$ cat config.mk
export PLATFORM = ihp-sg13g2
export DESIGN_NAME = timer_seq_flat
export DESIGN_NICKNAME = d
export VERILOG_FILES = /design/src/rtl/timer_seq_pkg.sv /design/src/rtl/timer_seq_if.sv /design/src/rtl/timer_seq.sv /design/src/flat_wrapper.sv
export SDC_FILE = /design/constraint.sdc
export NUM_CORES = 1
export LEC_CHECK = 0
export BUFFER_PORTS_ARGS = -buffer_cell sg13g2_buf_4
export CAP_MARGIN = 20
export CORE_MARGIN = 20
export CORE_UTILIZATION = 35
export CTS_BUF_LIST = sg13g2_buf_4
export DETAILED_ROUTE_END_ITERATION = 12
export GPL_ROUTABILITY_DRIVEN = 0
export GPL_TIMING_DRIVEN = 0
export SLEW_MARGIN = 10
export SYNTH_ARGS = -nofsm -noshare
export SYNTH_HDL_FRONTEND = slang
export SYNTH_SLANG_ARGS = --single-unit
$ cat constraint.sdc
create_clock -name clk -period 2.8 [get_ports clk]
set_clock_uncertainty 0.05 [all_clocks]
set_input_delay 0.7 -clock clk [delete_from_list [all_inputs] [get_ports clk]]
set_output_delay 0.7 -clock clk [all_outputs]
set_load 0.02 [all_outputs]
$ cat src/rtl/timer_seq_pkg.sv
//------------------------------------------------------------------------------
// Module : timer_seq_pkg
// Desc   : Shared timer register map, control/status bit positions and the
//          sequencer state encoding.
// Rev    : 1.0
//------------------------------------------------------------------------------
`default_nettype none

package timer_seq_pkg;

    localparam logic [2:0] REG_CTRL = 3'd0;
    localparam logic [2:0] REG_AR   = 3'd1;
    localparam logic [2:0] REG_CNTR = 3'd2;
    localparam logic [2:0] REG_STAT = 3'd3;

    localparam int CTRL_EN  = 0;
    localparam int CTRL_IE  = 1;
    localparam int STAT_OVF = 1;

    localparam logic [3:0] S_IDLE  = 4'd0;
    localparam logic [3:0] S_W_OFF = 4'd1;
    localparam logic [3:0] S_W_AR  = 4'd2;
    localparam logic [3:0] S_W_CNT = 4'd3;
    localparam logic [3:0] S_W_CLR = 4'd4;
    localparam logic [3:0] S_W_EN  = 4'd5;
    localparam logic [3:0] S_RUN   = 4'd6;
    localparam logic [3:0] S_ACK   = 4'd7;
    localparam logic [3:0] S_CHK   = 4'd8;
    localparam logic [3:0] S_FIN   = 4'd9;

endpackage

`default_nettype wire

$ cat src/rtl/timer_seq_if.sv
//------------------------------------------------------------------------------
// Module : timer_seq_if
// Desc   : Register-port bus between the sequencer (master) and the timer.
// Rev    : 1.0
//------------------------------------------------------------------------------
`default_nettype none

interface timer_seq_if #(
    parameter int WIDTH = 32
) ();
    logic             t_cs;
    logic             t_wen;
    logic [2:0]       t_addr;
    logic [WIDTH-1:0] t_din;
    logic             t_irq;

    modport master (output t_cs, output t_wen, output t_addr, output t_din, input  t_irq);
    modport slave  (input  t_cs, input  t_wen, input  t_addr, input  t_din, output t_irq);
endinterface

`default_nettype wire

$ cat src/rtl/timer_seq.sv
//------------------------------------------------------------------------------
// Module : timer_seq
// Desc   : Programs a timer, counts acknowledged overflows and stops it after
//          a programmed number of periods or on request.
// Rev    : 1.0
//------------------------------------------------------------------------------
`default_nettype none

module timer_seq
    import timer_seq_pkg::*;
#(
    parameter int WIDTH = 32,
    parameter int CNT_W = 16
) (
    input  wire logic             clk,
    input  wire logic             reset_n,
    input  wire logic             start,
    input  wire logic             stop,
    input  wire logic [WIDTH-1:0] period,
    input  wire logic [CNT_W-1:0] reps,
    timer_seq_if.master           tbus,
    output logic                  busy,
    output logic                  tick,
    output logic                  done,
    output logic                  aborted,
    output logic [CNT_W-1:0]      remaining
);

    localparam logic [WIDTH-1:0] c_CTRL_ON  = (WIDTH'(1) << CTRL_EN) | (WIDTH'(1) << CTRL_IE);
    localparam logic [WIDTH-1:0] c_STAT_CLR = WIDTH'(1) << STAT_OVF;

    logic [3:0]       r_state;
    logic [WIDTH-1:0] r_period;
    logic [CNT_W-1:0] r_reps;
    logic [CNT_W-1:0] r_remaining;
    logic             r_aborted;
    logic             r_tick;

    always_ff @(posedge clk or negedge reset_n) begin
        if (!reset_n) begin
            r_state     <= S_IDLE;
            r_period    <= '0;
            r_reps      <= '0;
            r_remaining <= '0;
            r_aborted   <= 1'b0;
            r_tick      <= 1'b0;
        end else begin
            r_tick <= 1'b0;
            case (r_state)
                S_IDLE: begin
                    if (start && !stop && (period != '0)) begin
                        r_period    <= period;
                        r_reps      <= reps;
                        r_remaining <= reps;
                        r_aborted   <= 1'b0;
                        r_state     <= S_W_OFF;
                    end
                end
                S_FIN: r_state <= S_IDLE;
                default: begin
                    // Abort takes priority over any overflow seen in the same cycle
                    if (stop) begin
                        r_aborted <= 1'b1;
                        r_state   <= S_FIN;
                    end else begin
                        case (r_state)
                            S_W_OFF: r_state <= S_W_AR;
                            S_W_AR:  r_state <= S_W_CNT;
                            S_W_CNT: r_state <= S_W_CLR;
                            S_W_CLR: r_state <= S_W_EN;
                            S_W_EN:  r_state <= S_RUN;
                            S_RUN: begin
                                if (tbus.t_irq) begin
                                    r_tick <= 1'b1;
                                    if (r_remaining != '0)
                                        r_remaining <= r_remaining - 1'b1;
                                    r_state <= S_ACK;
                                end
                            end
                            S_ACK: r_state <= S_CHK;
                            S_CHK: begin
                                // Flag re-set while the counter sits at AR: clear again, no tick
                                if (tbus.t_irq)
                                    r_state <= S_ACK;
                                else if ((r_reps == '0) || (r_remaining != '0))
                                    r_state <= S_RUN;
                                else
                                    r_state <= S_FIN;
                            end
                            default: r_state <= S_IDLE;
                        endcase
                    end
                end
            endcase
        end
    end

    always_comb begin
        tbus.t_cs   = 1'b0;
        tbus.t_wen  = 1'b0;
        tbus.t_addr = 3'd0;
        tbus.t_din  = '0;
        case (r_state)
            S_W_OFF: begin tbus.t_cs = 1'b1; tbus.t_wen = 1'b1; tbus.t_addr = REG_CTRL; tbus.t_din = '0;         end
            S_W_AR:  begin tbus.t_cs = 1'b1; tbus.t_wen = 1'b1; tbus.t_addr = REG_AR;   tbus.t_din = r_period;   end
            S_W_CNT: begin tbus.t_cs = 1'b1; tbus.t_wen = 1'b1; tbus.t_addr = REG_CNTR; tbus.t_din = '0;         end
            S_W_CLR: begin tbus.t_cs = 1'b1; tbus.t_wen = 1'b1; tbus.t_addr = REG_STAT; tbus.t_din = c_STAT_CLR; end
            S_W_EN:  begin tbus.t_cs = 1'b1; tbus.t_wen = 1'b1; tbus.t_addr = REG_CTRL; tbus.t_din = c_CTRL_ON;  end
            S_ACK:   begin tbus.t_cs = 1'b1; tbus.t_wen = 1'b1; tbus.t_addr = REG_STAT; tbus.t_din = c_STAT_CLR; end
            S_FIN:   begin tbus.t_cs = 1'b1; tbus.t_wen = 1'b1; tbus.t_addr = REG_CTRL; tbus.t_din = '0;         end
            default: ;
        endcase
    end

    assign busy      = (r_state != S_IDLE);
    assign done      = (r_state == S_FIN);
    assign tick      = r_tick;
    assign aborted   = r_aborted;
    assign remaining = r_remaining;

endmodule

`default_nettype wire

$ cat src/flat_wrapper.sv
// flat-port wrapper written by rule: the top's interface ports become plain ports
module timer_seq_flat import timer_seq_pkg::*;
#(
    parameter int WIDTH = 32,
    parameter int CNT_W = 16
)
  (clk, reset_n, start, stop, period, reps, busy, tick, done, aborted, remaining, tbus_t_cs, tbus_t_wen, tbus_t_addr, tbus_t_din, tbus_t_irq);
  timer_seq_if #(.WIDTH(WIDTH)) tbus_i ();
  input  wire logic clk;
  input  wire logic reset_n;
  input  wire logic start;
  input  wire logic stop;
  input  wire logic [WIDTH-1:0] period;
  input  wire logic [CNT_W-1:0] reps;
  output logic busy;
  output logic tick;
  output logic done;
  output logic aborted;
  output logic [CNT_W-1:0] remaining;
  output wire logic [$bits(tbus_i.t_cs)-1:0] tbus_t_cs;
  output wire logic [$bits(tbus_i.t_wen)-1:0] tbus_t_wen;
  output wire logic [$bits(tbus_i.t_addr)-1:0] tbus_t_addr;
  output wire logic [$bits(tbus_i.t_din)-1:0] tbus_t_din;
  input wire logic [$bits(tbus_i.t_irq)-1:0] tbus_t_irq;
  assign tbus_t_cs = tbus_i.t_cs;
  assign tbus_t_wen = tbus_i.t_wen;
  assign tbus_t_addr = tbus_i.t_addr;
  assign tbus_t_din = tbus_i.t_din;
  assign tbus_i.t_irq = tbus_t_irq;
  timer_seq #(.WIDTH(WIDTH), .CNT_W(CNT_W)) u_core (.clk(clk), .reset_n(reset_n), .start(start), .stop(stop), .period(period), .reps(reps), .tbus(tbus_i), .busy(busy), .tick(tick), .done(done), .aborted(aborted), .remaining(remaining));
endmodule
[Yosys cells after proc, flatten, opt, wreduce, memory -nomap -nowiden]
Cells that the tools add are included.
Storage, ports and cells
  register bits after elaboration: 70
  word-level logic and storage cells: 63
  input port bits: 53
  output and inout port bits: 57
Operators by class
  equal/unequal tests: 12
  reduce and logical (&&, ||, !) cells: 20
  bitwise logic cells: 1
  $add $sub $neg: 1
  multiplexer cells: 23
Operators by type and width (count)
  32-bit one-hot mux with 3 select lines: 1
  16-bit two-way mux: 5
  16-bit one-hot mux with 2 select lines: 1
  4-bit one-hot mux with 8 select lines: 1
  32-bit nonzero test: 1
  4-bit two-way mux: 5
  4-bit by 3-bit == test with 1-bit output (second input constant): 4
  16-bit zero test: 1
  16-bit nonzero test: 1
  16-bit by 1-bit subtractor with 16-bit output (second input constant): 1
  4-bit by 2-bit == test with 1-bit output (second input constant): 2
  4-bit == test (second input constant): 2
  4-bit one-hot mux with 2 select lines: 1
  2-bit nonzero test: 4
  1-bit two-way mux: 7
  7-bit OR reduction: 1
  2-bit one-hot mux with 3 select lines: 1
  6-bit AND reduction: 1
  5-bit by 4-bit inequality test with 1-bit output (second input constant): 1
  4-bit by 1-bit == test with 1-bit output (second input constant): 1
  4-bit zero test: 1
  2-bit by 1-bit inequality test with 1-bit output (second input constant): 2
  2-bit AND reduction: 2
  4-bit nonzero test: 1
  7 further kinds: 9

[Longest topological paths before layout]
Gate-level depths: netlist of run 1.
  depth in word-level cells: 7
  depth in mapped cells: 10
  mapped depth without buffers: 6

[Worst setup path after synthesis of run 1]
No wires, ideal clock.
  path type: input to register
  start: input period[29]
  end: register u_core.r_period[1]
  stages on the path: 7
  buffers on the path: 3
  arrival: 1624 ps
  setup time: 122 ps
  setup slack: 1005 ps
  data required time: 2628 ps
  cells stage by stage: nor4_1 > nand4_1 > o21ai_1 > buf_2 > buf_4 > buf_4 > mux2_1
On the way
  word-level cells in the longest chain between the ends: 3
Ends and longest elaborated chain
  start: declaration: RTL line flat_wrapper.sv:13  | input wire logic [WIDTH-1:0] period;
  32-bit nonzero test: RTL line timer_seq.sv:51  | if (start && !stop && (period != '0)) begin
  1-bit logical AND: RTL line timer_seq.sv:51
  2-bit AND reduction (no line)
  end signal: assignment: RTL line timer_seq.sv:52  | r_period <= period;
  end: declaration: RTL line timer_seq.sv:33  | logic [WIDTH-1:0] r_period;
No other way between the ends.
A chain may end at the register's enable or synchronous reset.

[Final worst setup path of run 1]
  start: input period[29]
  end: register u_core.r_period[5]
Same word-level chain as after synthesis.

==> results of run 1 <==
report_power, final:
part / internal (mW) / total [mW] / switching (mW)
clock network: 0.232 / 0.475 / 0.243
registers: 2.00 / 2.20 / 0.201
logic: 0.712 / 1.40 / 0.689
total: 2.94 / 4.07 / 1.13
metrics by stage:
step	hold slack [ns]	worst slack [ns]	std cells	area, sq um	utilization, %
after floorplan	0.213	1.00	346	6460	-
after global placement	0.233	0.561	454	8020	44.8
after detailed placement	0.252	0.0927	481	8220	45.9
after CTS	0.264	0.397	508	8520	47.6
after global routing	0.280	0.301	508	8520	47.6
final	0.260	0.434	508	8520	47.6
critical path: stages:
cell	delay (ns)
buf_4	0.06
nor4_1	0.24
nand4_1	0.27
o21ai_1	0.14
buf_2	0.12
buf_4	0.10
buf_1	0.22
buf_4	0.18
buf_1	0.23
mux2_1	0.22
worst min-delay path by stage:
stage | end | slack [ns]
6_report | u_core.r_reps[15] | 0.26
5_1_grt | u_core.r_period[3] | 0.28
4_1_cts | u_core.remaining[12] | 0.26
3_5_place_dp | u_core.r_reps[15] | 0.25
3_3_place_gp | u_core.r_reps[15] | 0.23
2_1_floorplan | u_core.r_reps[15] | 0.21
cells in the mapped netlist (all sizes together), types with 2 or more instances:
master | instances | area [sq um]
dfrbpq | 70 | 3430
mux2 | 49 | 889
and2 | 35 | 318
o21ai | 33 | 299
buf | 22 | 229
a21oi | 20 | 181
nor4 | 19 | 240
nor2 | 17 | 123
inv | 14 | 76.2
nand2 | 14 | 102
a22oi | 12 | 130
nor3 | 10 | 90.7
nand3 | 5 | 45.4
or2 | 4 | 36.3
or4 | 4 | 58.1
nand2b | 3 | 32.7
nand4 | 3 | 32.7
nor2b | 3 | 27.2
nand3b | 2 | 25.4
xnor2 | 2 | 29.0
placed cells by master, fill, tap and decap left out, drive strengths merged:
cell type  count
nand4          3
xor2           1
inv           24
nand2b         3
nor3          10
or3            1
nand2         14
nor4          19
mux2          49
buf          174
or2            4
a21oi         20
nand3          5
a21o           1
dfrbpq        70
o21ai         33
a22oi         12
nor2          17
and2          35
tielo          1
nor2b          3
or4            4
xnor2          2
nand3b         2
a221oi         1
cells by family (layout without fill, tap and decap cells):
kind of cell / count (synthesis) / after routing / synth area share, %
flops: 70 / 70 / 53.1
other cells: 1 / 1 / 0.112
compound gates: 67 / 67 / 9.89
buf+inv: 36 / 198 / 4.72
simple gates: 120 / 120 / 17.7
xor+xnor: 3 / 3 / 0.675
mux: 49 / 49 / 13.8
routing by layer:
layer   GRT usage [%]  up-vias  share of wire [%]
Metal3           10.4       55                 41
Metal2           18.8     1458                 57
Metal5              0        -                  0
Metal1              -     1598                  -
Metal4              0        0                2.2
registers in the layout (all words and copies together) (netlist names):
signal / count
u_core.r_state: 4
u_core.r_period: 32
u_core.aborted: 1
u_core.r_reps: 16
u_core.tick: 1
u_core.remaining: 16
cell type report:
class | instances | area, sq um | share of cell area [%]
Sequential cell | 70 | 3430 | 40.2
Clock inverter | 10 | 54.4 | 0.639
Multi-Input combinational cell | 239 | 2710 | 31.9
Timing Repair Buffer | 135 | 1760 | 20.7
Tie cell | 1 | 7.26 | 0.0852
Buffer | 22 | 229 | 2.68
Inverter | 14 | 76.2 | 0.894
Clock buffer | 17 | 247 | 2.90
==> metrics.txt, run 1 <==
IO Count=110; Worst-Margin Slew=0.389 ns; sinks on the clock net=70; filler instances=1062; number of failing setup endpoints in the final timing report=0; maximum clock insertion buffer count=2; type of the setup path with the least slack=in2reg; CTS tree=built; number of global-route vias before repair=3290; predominant post-synthesis flop cell=dfrbpq_1; Static Leakage=645 nW; endpoint type of the worst setup path=flop; shortest period the worst path allows=2.37 ns; ratio of final minimum period to clock period=84.5%; Hold Path Cell Cnt=2; data arrival at the endpoint of the critical path=2.48 ns; number of hold violations in the final report=0; synthesized net count=399; initial antenna violation count=0; remaining number of nets flagged by the antenna check after routing=0; maximum resistive drop on vdd=3.14 mV; Seq/Total Area, Yosys=53.1%; share of final-layout standard cells stronger than drive strength 1=28.1%; number of warning messages in the yosys log=1; wire length of the first global-routing pass=23900 um; all-layer global routing usage=7.05%; area of the die=0.0309 sq mm; final-stage net count=553; FF-to-FF Start=u_core.r_state[0]; clk slew on worst S/H paths=0.04 ns; number of DRC markers after the initial detailed-route iteration=185; post-CTS setup buffer count=0; startpoint of the worst hold path=u_core.r_reps[15]; total CTS buffers=17; crit path from=period[29]; overall power=4.07 mW; floorplan row count=35; number of max-fanout violations in the final report=1; syn_area_per_cell=18.7 sq um; wl on Metal2=9140 um; drt via density=6.12; die height=176 um; distinct cell type count of the synthesized netlist=29; die boundary width=176 um; failing checks=fanout limit; Area growth, synth to finish=32.0%; number of max-capacitance violations reported=0; number of hold buffers added after cts=0; number of vias after detailed routing=3111; worst hold-check path type=reg2reg; run status=finished, violations left; total congestion overflow after global routing=0; data required time at the worst endpoint=2.92 ns; register bit total from synthesis=70; area of the core=0.0179 sq mm; insertion delay of the later-clocked pin in the worst-skew pair=0.29 ns; Worst R2R Path Depth=10; flop-to-flop setup slack=0.93 ns; maximum fanout count along the critical path=8; end point of the critical path=u_core.r_period[5]; Detail Route Metal4 WL=358 um; number of remaining DRC errors=0; synthesized instance count=346; wire length per cell after detailed routing=31.5 um; Netlist Area Pre-Place=0.00646 sq mm; Starting Density=36.0%; count of pins over their slew limit=0; power density over cell area=478 mW/mm^2; total wire length=16000 um; setup repair after global routing missed its margin=false; Root Buffer Master=buf_4; worst flop-to-flop path endpoint=u_core.r_period[5]; length of the first detailed-routing pass in iterations=4; post-cts gate resize count=0; wire length on Metal3=6520 um; worst max-slew margin expressed relative to the limit=84.5%; pin count of the biggest net entering global routing=17; HPWL after DPL=13000 um; maximum clock frequency=423 MHz; num tapcells=0; total negative slack=0 ns; H-tree lvl count=4; CP Launch Type=primary input; number of diodes added for antenna fixing=0; Port Buffers=108
No activity file was read; power rests on OpenSTA's default activity.
==> inputs of run 2 (changes only) <==
==> constraint.sdc (replaced) <==
create_clock -name clk -period 2.2 [get_ports clk]
set_clock_uncertainty 0.05 [all_clocks]
set_input_delay 0.55 -clock clk [delete_from_list [all_inputs] [get_ports clk]]
set_output_delay 0.55 -clock clk [all_outputs]
set_load 0.02 [all_outputs]
==> metrics.txt, run 2 (synthesis gave the netlist of run 1 again) <==
data arrival at the endpoint of the critical path=1.42 ns; FF-to-FF Start=u_core.r_state[2]; CTS tree=built; area of the die=0.0309 sq mm; Starting Density=36.0%; number of DRC markers after the initial detailed-route iteration=181; number of diodes added for antenna fixing=0; hold-critical path endpoint=u_core.remaining[12]; number of max-capacitance violations reported=0; worst max-slew margin expressed relative to the limit=83.2%; Root Buffer Master=buf_4; Port Buffers=108; remaining number of nets flagged by the antenna check after routing=0; IO Count=110; slack of the critical path=0.180 ns; endpoint type of the worst setup path=primary output; Area growth, synth to finish=33.0%; most common cell after layout, fill and taps aside=buf_4; ratio of final minimum period to clock period=91.8%; sinks on the clock net=70; summed area of non-filler cells in the final layout=0.00859 sq mm; length of the first detailed-routing pass in iterations=4; data required time at the worst endpoint=1.60 ns; fraction of power consumed by the clock network=11.6%; failing checks=fanout limit; portion of total power attributed to sequential cells=53.6%; startpoint of the worst hold path=u_core.remaining[12]; clk slew on worst S/H paths=0.04 ns; total CTS buffers=17; worst flop-to-flop path endpoint=u_core.remaining[12]; total congestion overflow after global routing=0; Int Pwr=3.77 mW; wl on Metal2=9200 um; number of global-route vias before repair=3292; Post-Place Worst Slack=-0.357 ns; number of failing setup endpoints in the final timing report=0; hold slack=0.263 ns; area of the core=0.0179 sq mm; Switching Share=27.8%; worst hold-check path type=reg2reg; Static Leakage=642 nW; H-tree lvl count=4; library cell appearing most often on the critical path=buf_1; setup repair after global routing missed its margin=false; flop-to-flop setup slack=0.52 ns; Hold Path Cell Cnt=2; shortest period the worst path allows=2.02 ns; insertion delay of the later-clocked pin in the worst-skew pair=0.29 ns; wire length of the first global-routing pass=24000 um; floorplan row count=35; CP Launch Type=flop; multi-input logic area=0.00272 sq mm; num tapcells=0; critical path cell sequence=buf_2 > buf_1 > nor3_2 > buf_1 > buf_1 > and2_1 > buf_4; overall power=5.22 mW; type of the setup path with the least slack=reg2out; run status=finished, violations left; initial antenna violation count=0; area taken by flip-flops and latches=0.00343 sq mm; filler instances=1061; top sig layer=Metal4; pin count of the biggest net entering global routing=17; combinational share of power=34.8%; number of remaining DRC errors=0; worst-path cell with the longest stage delay=dfrbpq_1; number of vias after detailed routing=3176; number of max-fanout violations in the final report=1; wire length on Metal3=6610 um; maximum fanout count along the critical path=8; net switching component of the power=1.45 mW; die boundary width=176 um; count of pins over their slew limit=0; critical path's largest stage delay=0.19 ns; all-layer global routing usage=7.07%; Detail Route Metal4 WL=314 um; maximum clock insertion buffer count=2; maximum clock frequency=495 MHz; HPWL after DPL=13000 um; drt via density=6.20; Worst-Margin Slew=0.421 ns; register ranked first by flip-flop count=u_core.r_period; number of hold violations in the final report=0; total wire length=16100 um; top library cells by usage in the layout, fill and taps aside=133 x buf_4, 70 x dfrbpq_1, 49 x mux2_1; placed instance area=0.00822 sq mm; maximum resistive drop on vdd=5.18 mV; share of final-layout standard cells stronger than drive strength 1=29.7%; die height=176 um; final-stage net count=557; wire length per cell after detailed routing=31.5 um; Worst R2R Path Depth=8; Largest register FFs=32; power density over cell area=608 mW/mm^2
==> run 2: cell types whose count changed in the layout (fill, tap and decap cells not counted) <==
cell / delta
nor3_2: +1
buf_2: +7
buf_1: -4
buf_8: +1
nor3_1: -1
==> run 2: how the worst max path moves through the flow <==
| stage | startpoint | to | cells past startpoint |
|---|---|---|---|
| floorplan | period[29] | u_core.r_period[1] | 7 |
| global placement | period[29] | u_core.r_period[20] | 8 |
| detailed placement | period[29] | u_core.r_period[5] | 10 |
| CTS | period[29] | u_core.r_period[26] | 11 |
| global route | u_core.r_state[2] | tbus_t_din[27] | 7 |
| finish | u_core.r_state[2] | tbus_t_din[22] | 7 |
==> run 2: metrics by stage <==
step,setup TNS [ns],instances,utilization [%]
after global placement,0,454,44.8
after floorplan,0,346,-
after CTS,0,511,47.7
final,0,512,47.9
after global routing,0,512,47.9
after detailed placement,-10.49,481,45.9
==> run 2: worst max-delay path, delay by kind of cell, from the launching register on <==
family | cells | cell delay (ns)
buffers and inverters | 5 | 0.66
AND/OR/NAND/NOR | 2 | 0.28
flip-flops | 1 | 0.19
==> run 2: cell type report <==
type,instances,share of cell area [%]
Buffer,22,2.66
Clock buffer,17,2.87
Clock inverter,10,0.634
Inverter,14,0.888
Multi-Input combinational cell,239,31.7
Sequential cell,70,39.9
Tie cell,1,0.0845
Timing Repair Buffer,139,21.2
==> run 2: timing repair <==
action / CTS / global route
gates resized for setup: 1 / 5
setup endpoints to repair: 24 / 44
hold buffers: 0 / 0
setup buffers: 3 / 1
pin swaps: 2 / 1
==> run 2: power by group through the flow <==
| stage | clock network, mW | logic, mW | registers [mW] |
|---|---|---|---|
| floorplan | 0 | 1.02 | 2.81 |
| global placement | 0 | 1.72 | 2.80 |
| detailed placement | 0 | 1.79 | 2.82 |
| CTS | 0.623 | 1.80 | 2.80 |
| global route | 0.670 | 1.97 | 2.85 |
| finish | 0.606 | 1.82 | 2.80 |
==> run 2: per-layer routing <==
layer / GRT usage [%] / up-vias
Metal3: 10.4 / 62
Metal1: - / 1605
Metal4: 0 / 0
Metal5: 0 / -
Metal2: 18.9 / 1509
==> inputs of run 3 (changes only) <==
--- a/config.mk
+++ b/config.mk
@@ -5,14 +5,14 @@
 export SDC_FILE = /design/constraint.sdc
 export NUM_CORES = 1
 export LEC_CHECK = 0
-export BUFFER_PORTS_ARGS = -buffer_cell sg13g2_buf_4
+export BUFFER_PORTS_ARGS = -buffer_cell sg13g2_buf_1
 export CAP_MARGIN = 20
 export CORE_MARGIN = 20
 export CORE_UTILIZATION = 35
 export CTS_BUF_LIST = sg13g2_buf_4
 export DETAILED_ROUTE_END_ITERATION = 12
 export GPL_ROUTABILITY_DRIVEN = 0
-export GPL_TIMING_DRIVEN = 0
+export GPL_TIMING_DRIVEN = 1
 export SLEW_MARGIN = 10
 export SYNTH_ARGS = -nofsm -noshare
 export SYNTH_HDL_FRONTEND = slang
==> metrics.txt, run 3 (synthesis gave the netlist of run 1 again) <==
count of pins over their slew limit=0; floorplan row count=35; wire length of the first global-routing pass=22600 um; worst max-slew margin expressed relative to the limit=81.7%; number of remaining DRC errors=0; sinks on the clock net=70; number of hold buffers added after cts=0; multi-input logic area=0.00271 sq mm; setup repair after global routing missed its margin=false; Largest register FFs=32; insertion delay of the later-clocked pin in the worst-skew pair=0.28 ns; maximum fanout count along the critical path=8; all-layer global routing usage=6.58%; most common cell after layout, fill and taps aside=buf_1; CP Launch Type=flop; crit path from=u_core.r_state[0]; total CTS buffers=17; total wire length=14800 um; pin count of the biggest net entering global routing=17; num tapcells=0; number of diodes added for antenna fixing=0; shortest period the worst path allows=2.01 ns; power density over cell area=642 mW/mm^2; number of hold violations in the final report=0; die boundary width=176 um; failing checks=fanout limit; CTS tree=built; data arrival at the endpoint of the critical path=1.41 ns; worst hold-check path type=reg2reg; Static Leakage=675 nW; final-stage net count=541; length of the first detailed-routing pass in iterations=4; Starting Density=36.0%; IO Count=110; endpoint type of the worst setup path=primary output; ratio of final minimum period to clock period=91.6%; Worst-Margin Slew=0.460 ns; top library cells by usage in the layout, fill and taps aside=139 x buf_1, 70 x dfrbpq_1, 49 x mux2_1; critical path's largest stage delay=0.25 ns; clk slew on worst S/H paths=0.04 ns; critical path cell sequence=nand2b_2 > nor3_1 > buf_2 > buf_1 > buf_2 > and2_1 > buf_1; run status=finished, violations left; maximum clock frequency=496 MHz; number of vias after detailed routing=3080; HPWL after DPL=12200 um; FF-to-FF Start=u_core.r_state[0]; die height=176 um; total congestion overflow after global routing=0; H-tree lvl count=4; area taken by flip-flops and latches=0.00343 sq mm; summed area of non-filler cells in the final layout=0.00760 sq mm; type of the setup path with the least slack=reg2out; number of max-capacitance violations reported=0; remaining number of nets flagged by the antenna check after routing=0; placed instance area=0.00729 sq mm; wire length per cell after detailed routing=29.9 um; buffering stage count on the worst path with inverters included=4; kind of cell with the highest combined delay on the critical path=buffers and inverters; number of failing setup endpoints in the final timing report=0; maximum clock insertion buffer count=2; number of global-route vias before repair=3195; number of DRC markers after the initial detailed-route iteration=204; filler instances=1130; overall power=4.88 mW; total negative slack=0 ns; Port Buffers=108; maximum resistive drop on vdd=3.87 mV; Area growth, synth to finish=17.7%; share of final-layout standard cells stronger than drive strength 1=5.44%; number of max-fanout violations in the final report=1; data required time at the worst endpoint=1.60 ns; drt via density=6.21; worst-path cell with the longest stage delay=dfrbpq_1; initial antenna violation count=0; startpoint of the worst hold path=u_core.r_reps[15]; area of the core=0.0179 sq mm; register ranked first by flip-flop count=u_core.r_period; Root Buffer Master=buf_4; area of the die=0.0309 sq mm
run 3: metal layers:
layer	part of all wire [%]	vias to the layer above	wire (um)	track usage [%]
Metal4	2.5	0	367	0
Metal3	40	71	5880	9.46
Metal5	0	-	0	0
Metal1	-	1573	-	-
Metal2	58	1436	8580	17.9
run 3: cell type report:
class,count,share of cell area (%)
repair buffers,145,14.1
flip-flops and latches,70,45.1
multi-input cells,239,35.7
inverters,14,1.00
clock inverters,10,0.717
tie cells,1,0.0955
clock buffers,17,3.25
run 3: final timing paths:
path	to	slack (ns)	depth (start not counted)
min reg2reg	u_core.r_reps[15]	0.25	2
min	u_core.r_reps[15]	0.25	2
max reg2reg	u_core.remaining[0]	0.52	6
max in group asynchronous	u_core.r_reps[1]	1.08	4
max	tbus_t_din[17]	0.19	7
min in group asynchronous	u_core.r_period[3]	0.52	1
run 3: through the flow:
stage,setup slack [ns],hold slack (ns),utilization (%),instances
after detailed placement,0.103,0.231,40.7,468
after floorplan,0.555,0.213,-,346
after global routing,0.0226,0.270,42.4,496
after global placement,0.101,0.245,40.7,468
after CTS,0.0837,0.251,42.4,495
final,0.186,0.252,42.4,496
run 3: tightest hold or removal path, cell delays in order, from the launching register on:
cell      delay [ns]
dfrbpq_1        0.18
nand2_1         0.04
o21ai_1         0.05
run 3: power breakdown:
group / total [mW] / internal (mW) / switching (mW)
Clock: 0.604 / 0.295 / 0.308
Combinational: 1.44 / 0.651 / 0.790
Sequential: 2.84 / 2.54 / 0.293
Total: 4.88 / 3.49 / 1.39
run 3: repair_timing:
action                     4_1_cts  5_1_grt
setup buffers                    0        1
gates resized for setup          0        1
setup endpoints to repair        0        7
